--- src/rtl/fifo_pixel_reader.sv ---
// Drains one IMG_WIDTH x IMG_HEIGHT frame from a pixel FIFO into a valid/ready
// stream with line/frame markers; a 2-entry buffer hides the FIFO read latency.
module fifo_pixel_reader #(
  parameter int IMG_WIDTH  = 64,
  parameter int IMG_HEIGHT = 64,
  parameter int DATA_W     = 8
) (
  input  logic              clk,
  input  logic              rst,
  input  logic              start,
  output logic              busy,
  output logic              frame_done,
  output logic              rd,
  input  logic              fifo_empty,
  input  logic [DATA_W-1:0] data_out,
  output logic              m_valid,
  input  logic              m_ready,
  output logic [DATA_W-1:0] m_data,
  output logic              m_sof,
  output logic              m_eof,
  output logic              m_sol,
  output logic              m_eol
);
  localparam int NPIX = IMG_WIDTH * IMG_HEIGHT;
  localparam int RW   = $clog2(NPIX + 1);
  localparam int XW   = $clog2(IMG_WIDTH);
  localparam int YW   = $clog2(IMG_HEIGHT);
  localparam logic [RW-1:0] REQ_MAX = RW'(NPIX);
  localparam logic [XW-1:0] X_LAST  = XW'(IMG_WIDTH - 1);
  localparam logic [YW-1:0] Y_LAST  = YW'(IMG_HEIGHT - 1);

  typedef enum logic [1:0] {IDLE, RUN, DONE} state_t;

  state_t            state;
  logic [RW-1:0]     req_cnt;
  logic [XW-1:0]     x;
  logic [YW-1:0]     y;
  logic              rd_q;
  logic [1:0]        cnt;
  logic [DATA_W-1:0] buf0, buf1;
  logic              pop;
  logic [2:0]        occ;

  assign pop = m_valid && m_ready;
  // Occupancy after this cycle counting the read already in flight; issuing a
  // new read only while it is below 2 means the buffer can never overflow.
  assign occ = {1'b0, cnt} + {2'b0, rd_q} - {2'b0, pop};
  assign rd  = !rst && (state == RUN) && !fifo_empty && (req_cnt < REQ_MAX) && (occ < 3'd2);

  assign m_valid = (cnt != 2'd0);
  assign m_data  = buf0;
  assign m_sol   = m_valid && (x == '0);
  assign m_eol   = m_valid && (x == X_LAST);
  assign m_sof   = m_valid && (x == '0) && (y == '0);
  assign m_eof   = m_valid && (x == X_LAST) && (y == Y_LAST);

  always_ff @(posedge clk) begin
    if (rst) begin
      state      <= IDLE;
      busy       <= 1'b0;
      frame_done <= 1'b0;
      req_cnt    <= '0;
      x          <= '0;
      y          <= '0;
      rd_q       <= 1'b0;
      cnt        <= 2'd0;
      buf0       <= '0;
      buf1       <= '0;
    end else begin
      rd_q <= rd;
      case (state)
        IDLE: if (start) begin
          state   <= RUN;
          busy    <= 1'b1;
          req_cnt <= '0;
          x       <= '0;
          y       <= '0;
        end
        RUN: begin
          if (rd) req_cnt <= req_cnt + 1'b1;
          if (pop) begin
            if (x == X_LAST) begin
              x <= '0;
              y <= (y == Y_LAST) ? '0 : y + 1'b1;
              if (y == Y_LAST) begin
                state      <= DONE;
                busy       <= 1'b0;
                frame_done <= 1'b1;
              end
            end else begin
              x <= x + 1'b1;
            end
          end
        end
        DONE: begin
          state      <= IDLE;
          frame_done <= 1'b0;
        end
        default: state <= IDLE;
      endcase

      // buf0 is always the head; a simultaneous push/pop shifts through it
      case ({rd_q, pop})
        2'b10: begin
          if (cnt == 2'd0) buf0 <= data_out;
          else             buf1 <= data_out;
          cnt <= cnt + 2'd1;
        end
        2'b01: begin
          buf0 <= buf1;
          cnt  <= cnt - 2'd1;
        end
        2'b11: begin
          if (cnt == 2'd1) buf0 <= data_out;
          else begin
            buf0 <= buf1;
            buf1 <= data_out;
          end
        end
        default: ;
      endcase
    end
  end
endmodule

--- config.mk ---
export PLATFORM = ihp-sg13g2
export DESIGN_NAME = fifo_pixel_reader
export DESIGN_NICKNAME = d
export VERILOG_FILES = /design/src/rtl/fifo_pixel_reader.sv
export SDC_FILE = /design/constraint.sdc
export NUM_CORES = 1
export LEC_CHECK = 0
export BUFFER_PORTS_ARGS = -buffer_cell sg13g2_buf_2
export CORE_ASPECT_RATIO = 1.4
export CORE_MARGIN = 18
export CORE_UTILIZATION = 45
export DETAILED_ROUTE_END_ITERATION = 16
export PLACE_DENSITY = 0.65
export RECOVER_POWER = 100
export SLEW_MARGIN = 10
export SYNTH_ARGS = -nofsm -noshare
export SYNTH_HDL_FRONTEND = slang
export SYNTH_SLANG_ARGS = --single-unit
--- constraint.sdc ---
create_clock -name clk -period 2.65 [get_ports clk]
set_input_delay 0.3975 -clock clk [delete_from_list [all_inputs] [get_ports clk]]
set_output_delay 0.3975 -clock clk [all_outputs]
set_load 0.01 [all_outputs]
==> summary.md, run 1 <==
| Metric | Value |
|---|---|
| Post-route cell area | `5340 µm²` |
| Worst hold endpoint | `buf1[0]` |
| # hold bufs at CTS | `0` |
| Antenna cell count | `0` |
| Fillers | `606` |
| WP data arrival | `1.14 ns` |
| Site row count | `31` |
| Vias after detailed routing | `2,103` |
| Final wirelength | `7550 µm` |
| Syn Area/Cell | `16.1 µm²` |
| Fmax | `652 MHz` |
| HPWL Detailed | `5810 µm` |
| Hold Startpoint | `buf1[0]` |
| Post-synth top flop | `dfrbpq_1` |
| DR iter-0 viols | `98` |
| Area grow syn2layout | `14.2%` |
| R2r setup slk | `1.22 ns` |
| Largest net degree at the start of global routing | `9` |
| PD cells | `251 nW/µm²` |
| Post-synth top area share | `50.3%` |
| Vias in the first global route | `2,137` |
| Initial Util | `46.5%` |
| Total Routing Usage GR | `5.83%` |
| Post-CTS Setup Repair Bufs | `0` |
| Seq cells post-synth | `48` |
| Final setup fails | `0` |
| Max-fanout violation count | `0` |
| Crit path launch type | `flip-flop` |
| Footprint of the multi-input gates | `2130 µm²` |
| Root Buffer | `buf_4` |
| Period minus WS final | `1.53 ns` |
| Initial antenna violation count | `0` |
| Final Hold Fails | `0` |
| Setup ws final | `1.12 ns` |
| Die H | `157 µm` |
| Worst setup EP type | `primary output` |
| Worst Hold Class | `flip-flop to flip-flop` |
| GPL Wtd Cong | `0.458` |
| WS Path Type | `flip-flop to primary output` |
| First-pass GRT wire length | `12,600 µm` |
| Setup crit start | `cnt[0]` |
| Post-synthesis sequential area ratio | `50.3%` |
| H-tree depth | `3` |
| Yosys warning count | `1` |
| Final Cycle Share | `57.9%` |
| I/O pins | `29` |
| Tap cell count | `0` |
| Via density | `5.62` |
| Die area | `19,100 µm²` |
| DR DRC count | `0` |
| Setup TNS | `0 ns` |
| Clk slew on worst S/H paths | `0.05 ns` |
| Worst skew pair latency | `0.23 ns` |
| Drt wl/cell | `20.2 µm` |
| Hold Crit Depth | `2` |
| Synth area leader | `dfrbpq_1` |
| Inst Count DP | `365` |
| RSZ-0062 raised after global routing | `no` |
| Placed cell area | `5250 µm²` |
| Req. time, crit path | `2.25 ns` |
| Non-filler cells, final | `374` |
| Reg2reg path depth | `6` |
| CTS max path bufs | `2` |
| Worst Max-Slew Pin Slew | `0.596 ns` |
| Worst hold slack | `0.301 ns` |
| Core Area | `10,100 µm²` |
| P_leak | `307 nW` |
| Clock sink total | `48` |
| Cell variety after synth | `30` |
| End of the worst register-to-register path | `x[5]` |
| DP Worst Slack | `1.10 ns` |
| Cells taking the most area after synthesis | `dfrbpq_1, mux2_1, nor2_1` |
| Final net count | `389` |
| IO buf count | `28` |
| CTS tree | `built` |
| DRT Pass-1 Iters | `4` |
| Crit path max fanout | `8` |
| Final Max Tran Viols | `0` |
| Total design power | `1.34 mW` |
| Mapped cell area | `4680 µm²` |
| CTS Buf Count | `9` |
| GR Overflow Total | `0` |
| Die X-Extent | `122 µm` |
| IR drop worst, VDD | `0.00200 V` |
| ANT nets after route | `0` |
| Layout cell share with drive strength beyond 1 | `6.15%` |
| Max Clock Skew | `0.00592 ns` |
| Status | `finished, final reports clean` |
| Seq. cell area | `2350 µm²` |
| Layout Utilization | `53.1%` |
| Crit Reg-Reg Startpoint | `cnt[1]` |
| Slew HR | `76.2%` |
| Post-CTS sizing | `0` |
| Max Cap Viol | `0` |
| Cell count after synthesis | `291` |
-- synth_stat cells (2+ instances only) --
cell type / number
nor2_1: 39
and3_1: 5
xor2_1: 5
and2_1: 14
nor2b_1: 2
nor3_1: 9
dfrbpq_1: 48
mux2_1: 16
nand2_1: 27
nor4_1: 4
a21o_1: 4
nand4_1: 11
a21oi_1: 29
buf_1: 10
nand3b_1: 3
inv_1: 15
or3_1: 5
nand3_1: 15
nand2b_1: 5
o21ai_1: 15
-- per-layer routing --
metal / track usage (%) / part of all wire [%] / vias up / wire [µm]
Metal5: 0 / 0 / - / 0
Metal4: 0 / 2.8 / 0 / 210
Metal3: 8.99 / 43 / 40 / 3230
Metal2: 14.9 / 54 / 908 / 4100
Metal1: - / - / 1155 / -
-- state kept, by name, indices dropped and copies added, names as in the netlist --
register	count
y	6
busy	1
rd_q	1
cnt	2
m_data	8
req_cnt	13
buf1	8
frame_done	1
state	2
x	6
-- worst max-delay path by stage --
stage	to	cells past startpoint
global placement	y[0]	6
detailed placement	x[5]	6
global route	m_sof	4
floorplan	rd	5
CTS	m_sof	4
finish	m_sof	4
-- cells by family (layout without fill, tap and decap cells) --
group	count (synthesis)	in the layout	share of synthesized area (%)
buf+inv	27	63	3.99
mux	16	16	6.20
flops	48	48	50.3
simple gates	144	144	27.6
xor+xnor	6	6	1.86
other cells	1	48	0.155
compound gates	49	49	9.93
-- power by group --
| part | switching [mW] | total [mW] | internal, mW |
|---|---|---|---|
| sequential | 0.00493 | 0.996 | 0.991 |
| clock | 0.145 | 0.270 | 0.125 |
| combinational | 0.0470 | 0.0729 | 0.0259 |
-- worst max-delay path, cell delays in order, from the launching register on --
cell and delay (ns):
dfrbpq_1 0.26, nor2_1 0.15, nor4_1 0.24, and3_1 0.16
buf_1 0.09
-- placed cells by master (no fill, tap or decap) --
cell type  instances
nand2b_1           5
nor4_2             1
or3_1              5
or4_1              1
inv_1             15
buf_2             12
a221oi_1           1
and2_1            14
nand3b_1           3
a21o_1             4
nor3_1            10
o21ai_1           15
xnor2_1            1
nor2_1            39
tiehi             48
a21oi_1           29
nand3_1           15
and3_1             5
mux2_1            16
nor4_1             4
xor2_1             5
nand2_1           27
or2_1              1
buf_1             27
nand4_1           11
nand2b_2           1
nor2b_1            2
dfrbpq_1          48
buf_4              9
-- final cells by class --
type,instances,share of cell area (%)
Clock buffer,9,2.44
Timing Repair Buffer,39,5.70
Tie cell,48,6.52
Sequential cell,48,44.0
Inverter,15,1.53
Multi-Input combinational cell,215,39.8
No activity file was read; power rests on OpenSTA's default activity.
==> inputs of run 2 (changes only) <==
--- a/config.mk
+++ b/config.mk
@@ -5,12 +5,13 @@
 export SDC_FILE = /design/constraint.sdc
 export NUM_CORES = 1
 export LEC_CHECK = 0
+export ABC_AREA = 1
 export BUFFER_PORTS_ARGS = -buffer_cell sg13g2_buf_2
 export CORE_ASPECT_RATIO = 1.4
 export CORE_MARGIN = 18
 export CORE_UTILIZATION = 45
 export DETAILED_ROUTE_END_ITERATION = 16
-export PLACE_DENSITY = 0.65
+export PLACE_DENSITY = 0.68
 export RECOVER_POWER = 100
 export SLEW_MARGIN = 10
 export SYNTH_ARGS = -nofsm -noshare
==> constraint.sdc (replaced) <==
create_clock -name clk -period 1.32 [get_ports clk]
set_input_delay 0.198 -clock clk [delete_from_list [all_inputs] [get_ports clk]]
set_output_delay 0.198 -clock clk [all_outputs]
set_load 0.01 [all_outputs]
==> run 2 against run 1 <==
Largest power group unchanged. Critical endpoint is now m_eof. Sequential power increased by 110%. Hold slack lost 0.12 ns. Synthesized cell count increased by 2.4%. Largest cell class unchanged.
==> summary.md, run 2 <==
| Metric | Value |
|---|---|
| Status | `finished, final reports clean` |
| Post-synthesis sequential area ratio | `52.4%` |
| GPL Wtd Cong | `0.485` |
| Largest net degree at the start of global routing | `9` |
| P_leak | `296 nW` |
| Hold Startpoint | `data_out[7]` |
| DR DRC count | `0` |
| Die H | `154 µm` |
| Top-count cell post-synth | `dfrbpq_1` |
| CTS Buf Count | `9` |
| Total design power | `2.83 mW` |
| Max Cap Viol | `0` |
| Req. time, crit path | `1.12 ns` |
| Most common cell after layout, fill and taps aside | `tiehi` |
| Number of flip-flops in the largest register | `13` |
| Site row count | `31` |
| Core Area | `9840 µm²` |
| Area grow syn2layout | `17.9%` |
| Reg with most FFs | `req_cnt` |
| Largest family of logic cells by synthesized area | `simple AND/OR/NAND/NOR gates` |
| Die X-Extent | `120 µm` |
| Cell count after synthesis | `298` |
| Max Clock Skew | `0.00581 ns` |
| Root Buffer | `buf_4` |
| Cell variety after synth | `28` |
| WS Path Type | `flip-flop to primary output` |
| XOR/XNOR share of the synthesized area | `0.323%` |
| RSZ-0062 raised after global routing | `yes` |
| Post-synth top area share | `52.4%` |
| DRT Pass-1 Iters | `4` |
| Max incr delay on CP | `0.21 ns` |
| Clock sink total | `48` |
| Die area | `18,600 µm²` |
| Worst setup EP type | `primary output` |
| HPWL Detailed | `5920 µm` |
| IR drop worst, VDD | `0.00618 V` |
| Worst hold endpoint | `buf1[7]` |
| Crit Reg-Reg Startpoint | `state[1]` |
| IO buf count | `28` |
| Vias in the first global route | `2,058` |
| Non-filler cells, final | `395` |
| Worst Max-Slew Pin Slew | `0.209 ns` |
| Layout cell share with drive strength beyond 1 | `15.4%` |
| Final Hold Fails | `0` |
| End of the worst register-to-register path | `req_cnt[11]` |
| Post-synth top flop | `dfrbpq_1` |
| Final wirelength | `7450 µm` |
| Most common library cells after synthesis | `dfrbpq_1, a21oi_1, inv_1` |
| Worst hold slack | `0.183 ns` |
| Via density | `5.31` |
| I/O pins | `29` |
| Post-synthesis mux area share | `0%` |
| Footprint of the multi-input gates | `1800 µm²` |
| Buf+Inv Stages, Crit Path | `1` |
| Hold Crit Depth | `3` |
| Seq. cell area | `2360 µm²` |
| CP max-delay cell | `dfrbpq_2` |
| Final net count | `410` |
| Final Cycle Share | `97.6%` |
| Compound-gate portion of the synthesized area | `15.5%` |
| Final Max Tran Viols | `0` |
| Fmax | `776 MHz` |
| CTS max path bufs | `2` |
| Period minus WS final | `1.29 ns` |
| Final setup fails | `0` |
| Initial Util | `45.6%` |
| DR iter-0 viols | `140` |
| Layout Utilization | `53.7%` |
| Crit path cell chain | `nand2_2 -> nor2_2 -> nand2_2 -> nor3_2 -> nand3_1 -> nor2_1 -> buf_2` |
| Reg2reg path depth | `12` |
| Worst Hold Class | `primary input to flip-flop` |
| GR Overflow Total | `0` |
| Total Routing Usage GR | `5.93%` |
| Initial antenna violation count | `0` |
| Inst Count DP | `380` |
| Vias after detailed routing | `2,096` |
| Cells taking the most area after synthesis | `dfrbpq_1, a21oi_1, o21ai_1` |
| H-tree depth | `3` |
| Fillers | `598` |
| Mapped cell area | `4490 µm²` |
| Syn Area/Cell | `15.1 µm²` |
| WP data arrival | `1.09 ns` |
| Critical path depth | `7` |
| Tap cell count | `0` |
| Post-synthesis simple-gate area fraction | `23.8%` |
| Most frequent cells in the layout | `tiehi, dfrbpq_1, a21oi_1, inv_1, nand2_1` |
| # hold bufs at CTS | `0` |
| Drt wl/cell | `18.9 µm` |
| ANT nets after route | `0` |
| Worst skew pair latency | `0.23 ns` |
| Clk slew on worst S/H paths | `0.05 ns` |
| Slew HR | `91.7%` |
| Most common cell on crit path | `nand2_2` |
| First-pass GRT wire length | `12,100 µm` |
| Crit path launch type | `flip-flop` |
| Antenna cell count | `0` |
| Yosys warning count | `1` |
| Seq cells post-synth | `48` |
| Synth area leader | `dfrbpq_1` |
| R2r setup slk | `0.06 ns` |
| Crit path max-delay family | `simple AND/OR/NAND/NOR gates` |
| Crit path max fanout | `3` |
| PD cells | `535 nW/µm²` |
| CTS tree | `built` |
| Max-fanout violation count | `0` |
## run 2: changes by cell type after synthesis, moves of 6 or more
cell | before | now
a21oi_1 | 29 | 45
and2_1 | 14 | 2
buf_1 | 10 | 3
inv_1 | 15 | 39
mux2_1 | 16 | 0
nand2_2 | 0 | 7
nand3_1 | 15 | 8
nand4_1 | 11 | 2
nor2_1 | 39 | 27
nor2_2 | 0 | 6
o21ai_1 | 15 | 27
## run 2: how the worst max path moves through the flow
stage	slack [ns]	end	from
finish	0.03	m_eof	x[0]
global route	-0.07	m_sof	x[0]
CTS	0.02	m_sof	x[0]
detailed placement	0.09	req_cnt[8]	state[1]
global placement	0.13	req_cnt[12]	rst
floorplan	0.33	m_sof	x[0]
## run 2: where the power goes
| part | internal, mW | switching, mW | total (mW) |
|---|---|---|---|
| Clock | 0.251 | 0.294 | 0.545 |
| Combinational | 0.0826 | 0.155 | 0.238 |
| Sequential | 2.03 | 0.0212 | 2.05 |
| Total | 2.36 | 0.471 | 2.83 |
## run 2: through the flow
step / worst slack [ns] / cell area (µm²) / setup TNS [ns]
2_1_floorplan: 0.326 / 4830 / 0
3_5_place_dp: 0.0882 / 5110 / 0
4_1_cts: 0.0159 / 5260 / 0
6_report: 0.0316 / 5290 / 0
3_3_place_gp: 0.131 / 5110 / 0
5_1_grt: -0.0653 / 5290 / -0.530
## run 2: timing repair
item | CTS | global route
setup endpoints to repair | 2 | 8
setup buffers | 0 | 6
pin swaps | 0 | 5
gates resized for setup | 3 | 7
## run 2: cell type report
class	count	share of cell area [%]
tie cells	48	6.59
inverters	44	4.87
flip-flops and latches	48	44.5
repair buffers	50	7.55
multi-input cells	196	34.0
clock buffers	9	2.47
## run 2: cell families (layout without fill, tap and decap cells)
logic type	after synthesis	after routing
and+or+nand+nor	120	120
buffers and inverters	53	103
AOI/OAI and AO/OA	75	75
DFF	48	48
other	1	48
xor gates and xnor gates	1	1
## run 2: metal layers
metal	routed length (µm)	global-route usage, %
Metal5	0	0
Metal4	244	0.0500
Metal3	2890	8.56
Metal2	4320	15.9
## run 2: worst min-delay path, cell delays in order
cell and delay [ns]:
buf_2 0.06, o21ai_1 0.08, a21oi_1 0.03
==> inputs of run 3 (changes only) <==
--- a/config.mk
+++ b/config.mk
@@ -11,7 +11,8 @@
 export CORE_MARGIN = 18
 export CORE_UTILIZATION = 45
 export DETAILED_ROUTE_END_ITERATION = 16
-export PLACE_DENSITY = 0.68
+export HOLD_SLACK_MARGIN = 0.08
+export PLACE_DENSITY = 0.65
 export RECOVER_POWER = 100
 export SLEW_MARGIN = 10
 export SYNTH_ARGS = -nofsm -noshare
==> constraint.sdc (replaced) <==
create_clock -name clk -period 1.2 [get_ports clk]
set_input_delay 0.18 -clock clk [delete_from_list [all_inputs] [get_ports clk]]
set_output_delay 0.18 -clock clk [all_outputs]
set_load 0.01 [all_outputs]
==> run 3 against run 2 <==
The run now ends with negative setup slack unresolved. Flip-flop and latch count is the same. Register-to-register slack lost 0.08 ns. Worst setup slack lost 0.11 ns. Utilization grew 2.3 points. Critical path depth shrank 1. Die area is the same. Count of clock-buffer cells in the layout is the same. Sequential power grew 9.8%. Clock skew grew 0.0028 ns. Highest routed layer is now Metal5. Non-clock buffer count grew 25. Largest power group unchanged. Sequential share of layout area shrank 1.7 points. Via count grew 5.2%.
==> summary.md, run 3 (synthesis gave the netlist of run 2 again) <==
| Metric | Value |
|---|---|
| Setup TNS | `-0.152 ns` |
| Slew HR | `90.6%` |
| Most common cell after layout, fill and taps aside | `buf_1` |
| Largest net degree at the start of global routing | `9` |
| Tap cell count | `0` |
| Root Buffer | `buf_4` |
| Hold Crit Depth | `3` |
| Number of flip-flops in the largest register | `13` |
| DRT Pass-1 Iters | `4` |
| First-pass GRT wire length | `12,800 µm` |
| Worst skew pair latency | `0.23 ns` |
| Layout Utilization | `56.1%` |
| End of the worst register-to-register path | `y[2]` |
| Core Area | `9840 µm²` |
| Setup ws final | `-0.0742 ns` |
| Metal3 GRT Util | `8.48%` |
| IO buf count | `28` |
| RSZ-0062 raised after global routing | `yes` |
| Worst Hold Class | `primary input to flip-flop` |
| Reg2reg path depth | `11` |
| Final setup fails | `5` |
| Vias in the first global route | `2,093` |
| Site row count | `31` |
| Hold Startpoint | `data_out[6]` |
| Final Cycle Share | `106%` |
| Clk slew on worst S/H paths | `0.05 ns` |
| Via density | `5.25` |
| PD cells | `573 nW/µm²` |
| Most frequent cells in the layout | `buf_1, tiehi, a21oi_1, dfrbpq_1, inv_1` |
| Worst Max-Slew Pin Slew | `0.235 ns` |
| Final wirelength | `8200 µm` |
| CTS Buf Count | `9` |
| Grt peak-use layer | `Metal2` |
| Worst hold endpoint | `buf1[6]` |
| GR Overflow Total | `0` |
| Antenna cell count | `0` |
| Final net count | `435` |
| Max Clock Skew | `0.00861 ns` |
| Initial Util | `45.6%` |
| Crit path launch type | `flip-flop` |
| HPWL Detailed | `6420 µm` |
| DR DRC count | `0` |
| ANT nets after route | `0` |
| Die area | `18,600 µm²` |
| P_leak | `283 nW` |
| WP data arrival | `1.09 ns` |
| # hold bufs at CTS | `0` |
| Status | `complete, but fails checks` |
| Reg with most FFs | `req_cnt` |
| Drt wl/cell | `19.5 µm` |
| GPL Wtd Cong | `0.481` |
| Req. time, crit path | `1.02 ns` |
| Max Cap Viol | `0` |
| Layout cell share with drive strength beyond 1 | `16.7%` |
| Period minus WS final | `1.27 ns` |
| Post-route cell area | `5520 µm²` |
| Die X-Extent | `120 µm` |
| Fmax | `785 MHz` |
| H-tree depth | `3` |
| Total Routing Usage GR | `6.35%` |
| Crit Reg-Reg Startpoint | `state[1]` |
| Initial antenna violation count | `0` |
| Final Max Tran Viols | `0` |
| Final Hold Fails | `0` |
| Failing checks | `negative setup slack` |
| Worst setup EP type | `primary output` |
| R2r setup slk | `-0.02 ns` |
| WS Path Type | `flip-flop to primary output` |
| CTS max path bufs | `2` |
| Area grow syn2layout | `23.0%` |
| Die H | `154 µm` |
| Max-fanout violation count | `0` |
| Crit path max fanout | `3` |
| Clock sink total | `48` |
| DR iter-0 viols | `181` |
| CTS tree | `built` |
| I/O pins | `29` |
| Vias after detailed routing | `2,206` |
| Fillers | `596` |
| GR Util Metal2 | `17.9%` |
| Metal4 usage | `0%` |
| Placed cell area | `5240 µm²` |
| IR drop worst, VDD | `0.00684 V` |
## run 3: changes by cell type in the layout (fill, tap and decap cells not counted), sizes merged
cell,change
buf,+25
## run 3: worst max-delay path, stage by stage, from the launching register on
cell	delay (ns)
dfrbpq_2	0.21
inv_4	0.03
nand2b_1	0.07
nand3b_1	0.13
nor4_2	0.18
and3_1	0.16
buf_2	0.09
## run 3: per-stage QoR
step	hold slack, ns	power [mW]	setup slack, ns	cells
final	0.163	3.16	-0.0742	420
after global placement	0.272	2.56	0.0170	394
after floorplan	0.233	2.44	0.221	345
after CTS	0.153	3.18	-0.0616	408
after detailed placement	0.277	2.57	0.0303	394
after global routing	0.146	3.28	-0.168	420
## run 3: area by class of cell
type                       count  area [µm²]  area share [%]
multi-input combinational    196        1800            32.6
sequential                    48        2360            42.8
clock buffer                   9         131            2.37
timing repair buffer          75         621            11.2
inverter                      44         256            4.64
tie                           48         348            6.31
## run 3: power by group
part	total [mW]	internal, mW	switching [mW]
registers	2.25	2.23	0.0226
logic	0.294	0.110	0.183
clock network	0.613	0.276	0.337
total	3.16	2.62	0.543
## run 3: worst max-delay path by stage
stage / start / endpoint / cells after the start
2_1_floorplan: req_cnt[0] / req_cnt[6] / 8
3_5_place_dp: x[1] / m_eof / 7
5_1_grt: x[0] / m_sof / 6
3_3_place_gp: x[1] / m_eof / 7
4_1_cts: x[0] / m_sof / 6
6_report: x[0] / m_sof / 6
## run 3: what timing repair did
action	CTS	global route
resized for setup	8	11
setup endpoints to repair	3	17
setup buffers	5	12
pin swaps	4	11
## run 3: per-layer routing
| metal | routed length, µm | vias up |
|---|---|---|
| Metal1 | - | 1206 |
| Metal2 | 5060 | 957 |
| Metal3 | 2970 | 41 |
| Metal4 | 158 | 2 |
| Metal5 | 7 | - |
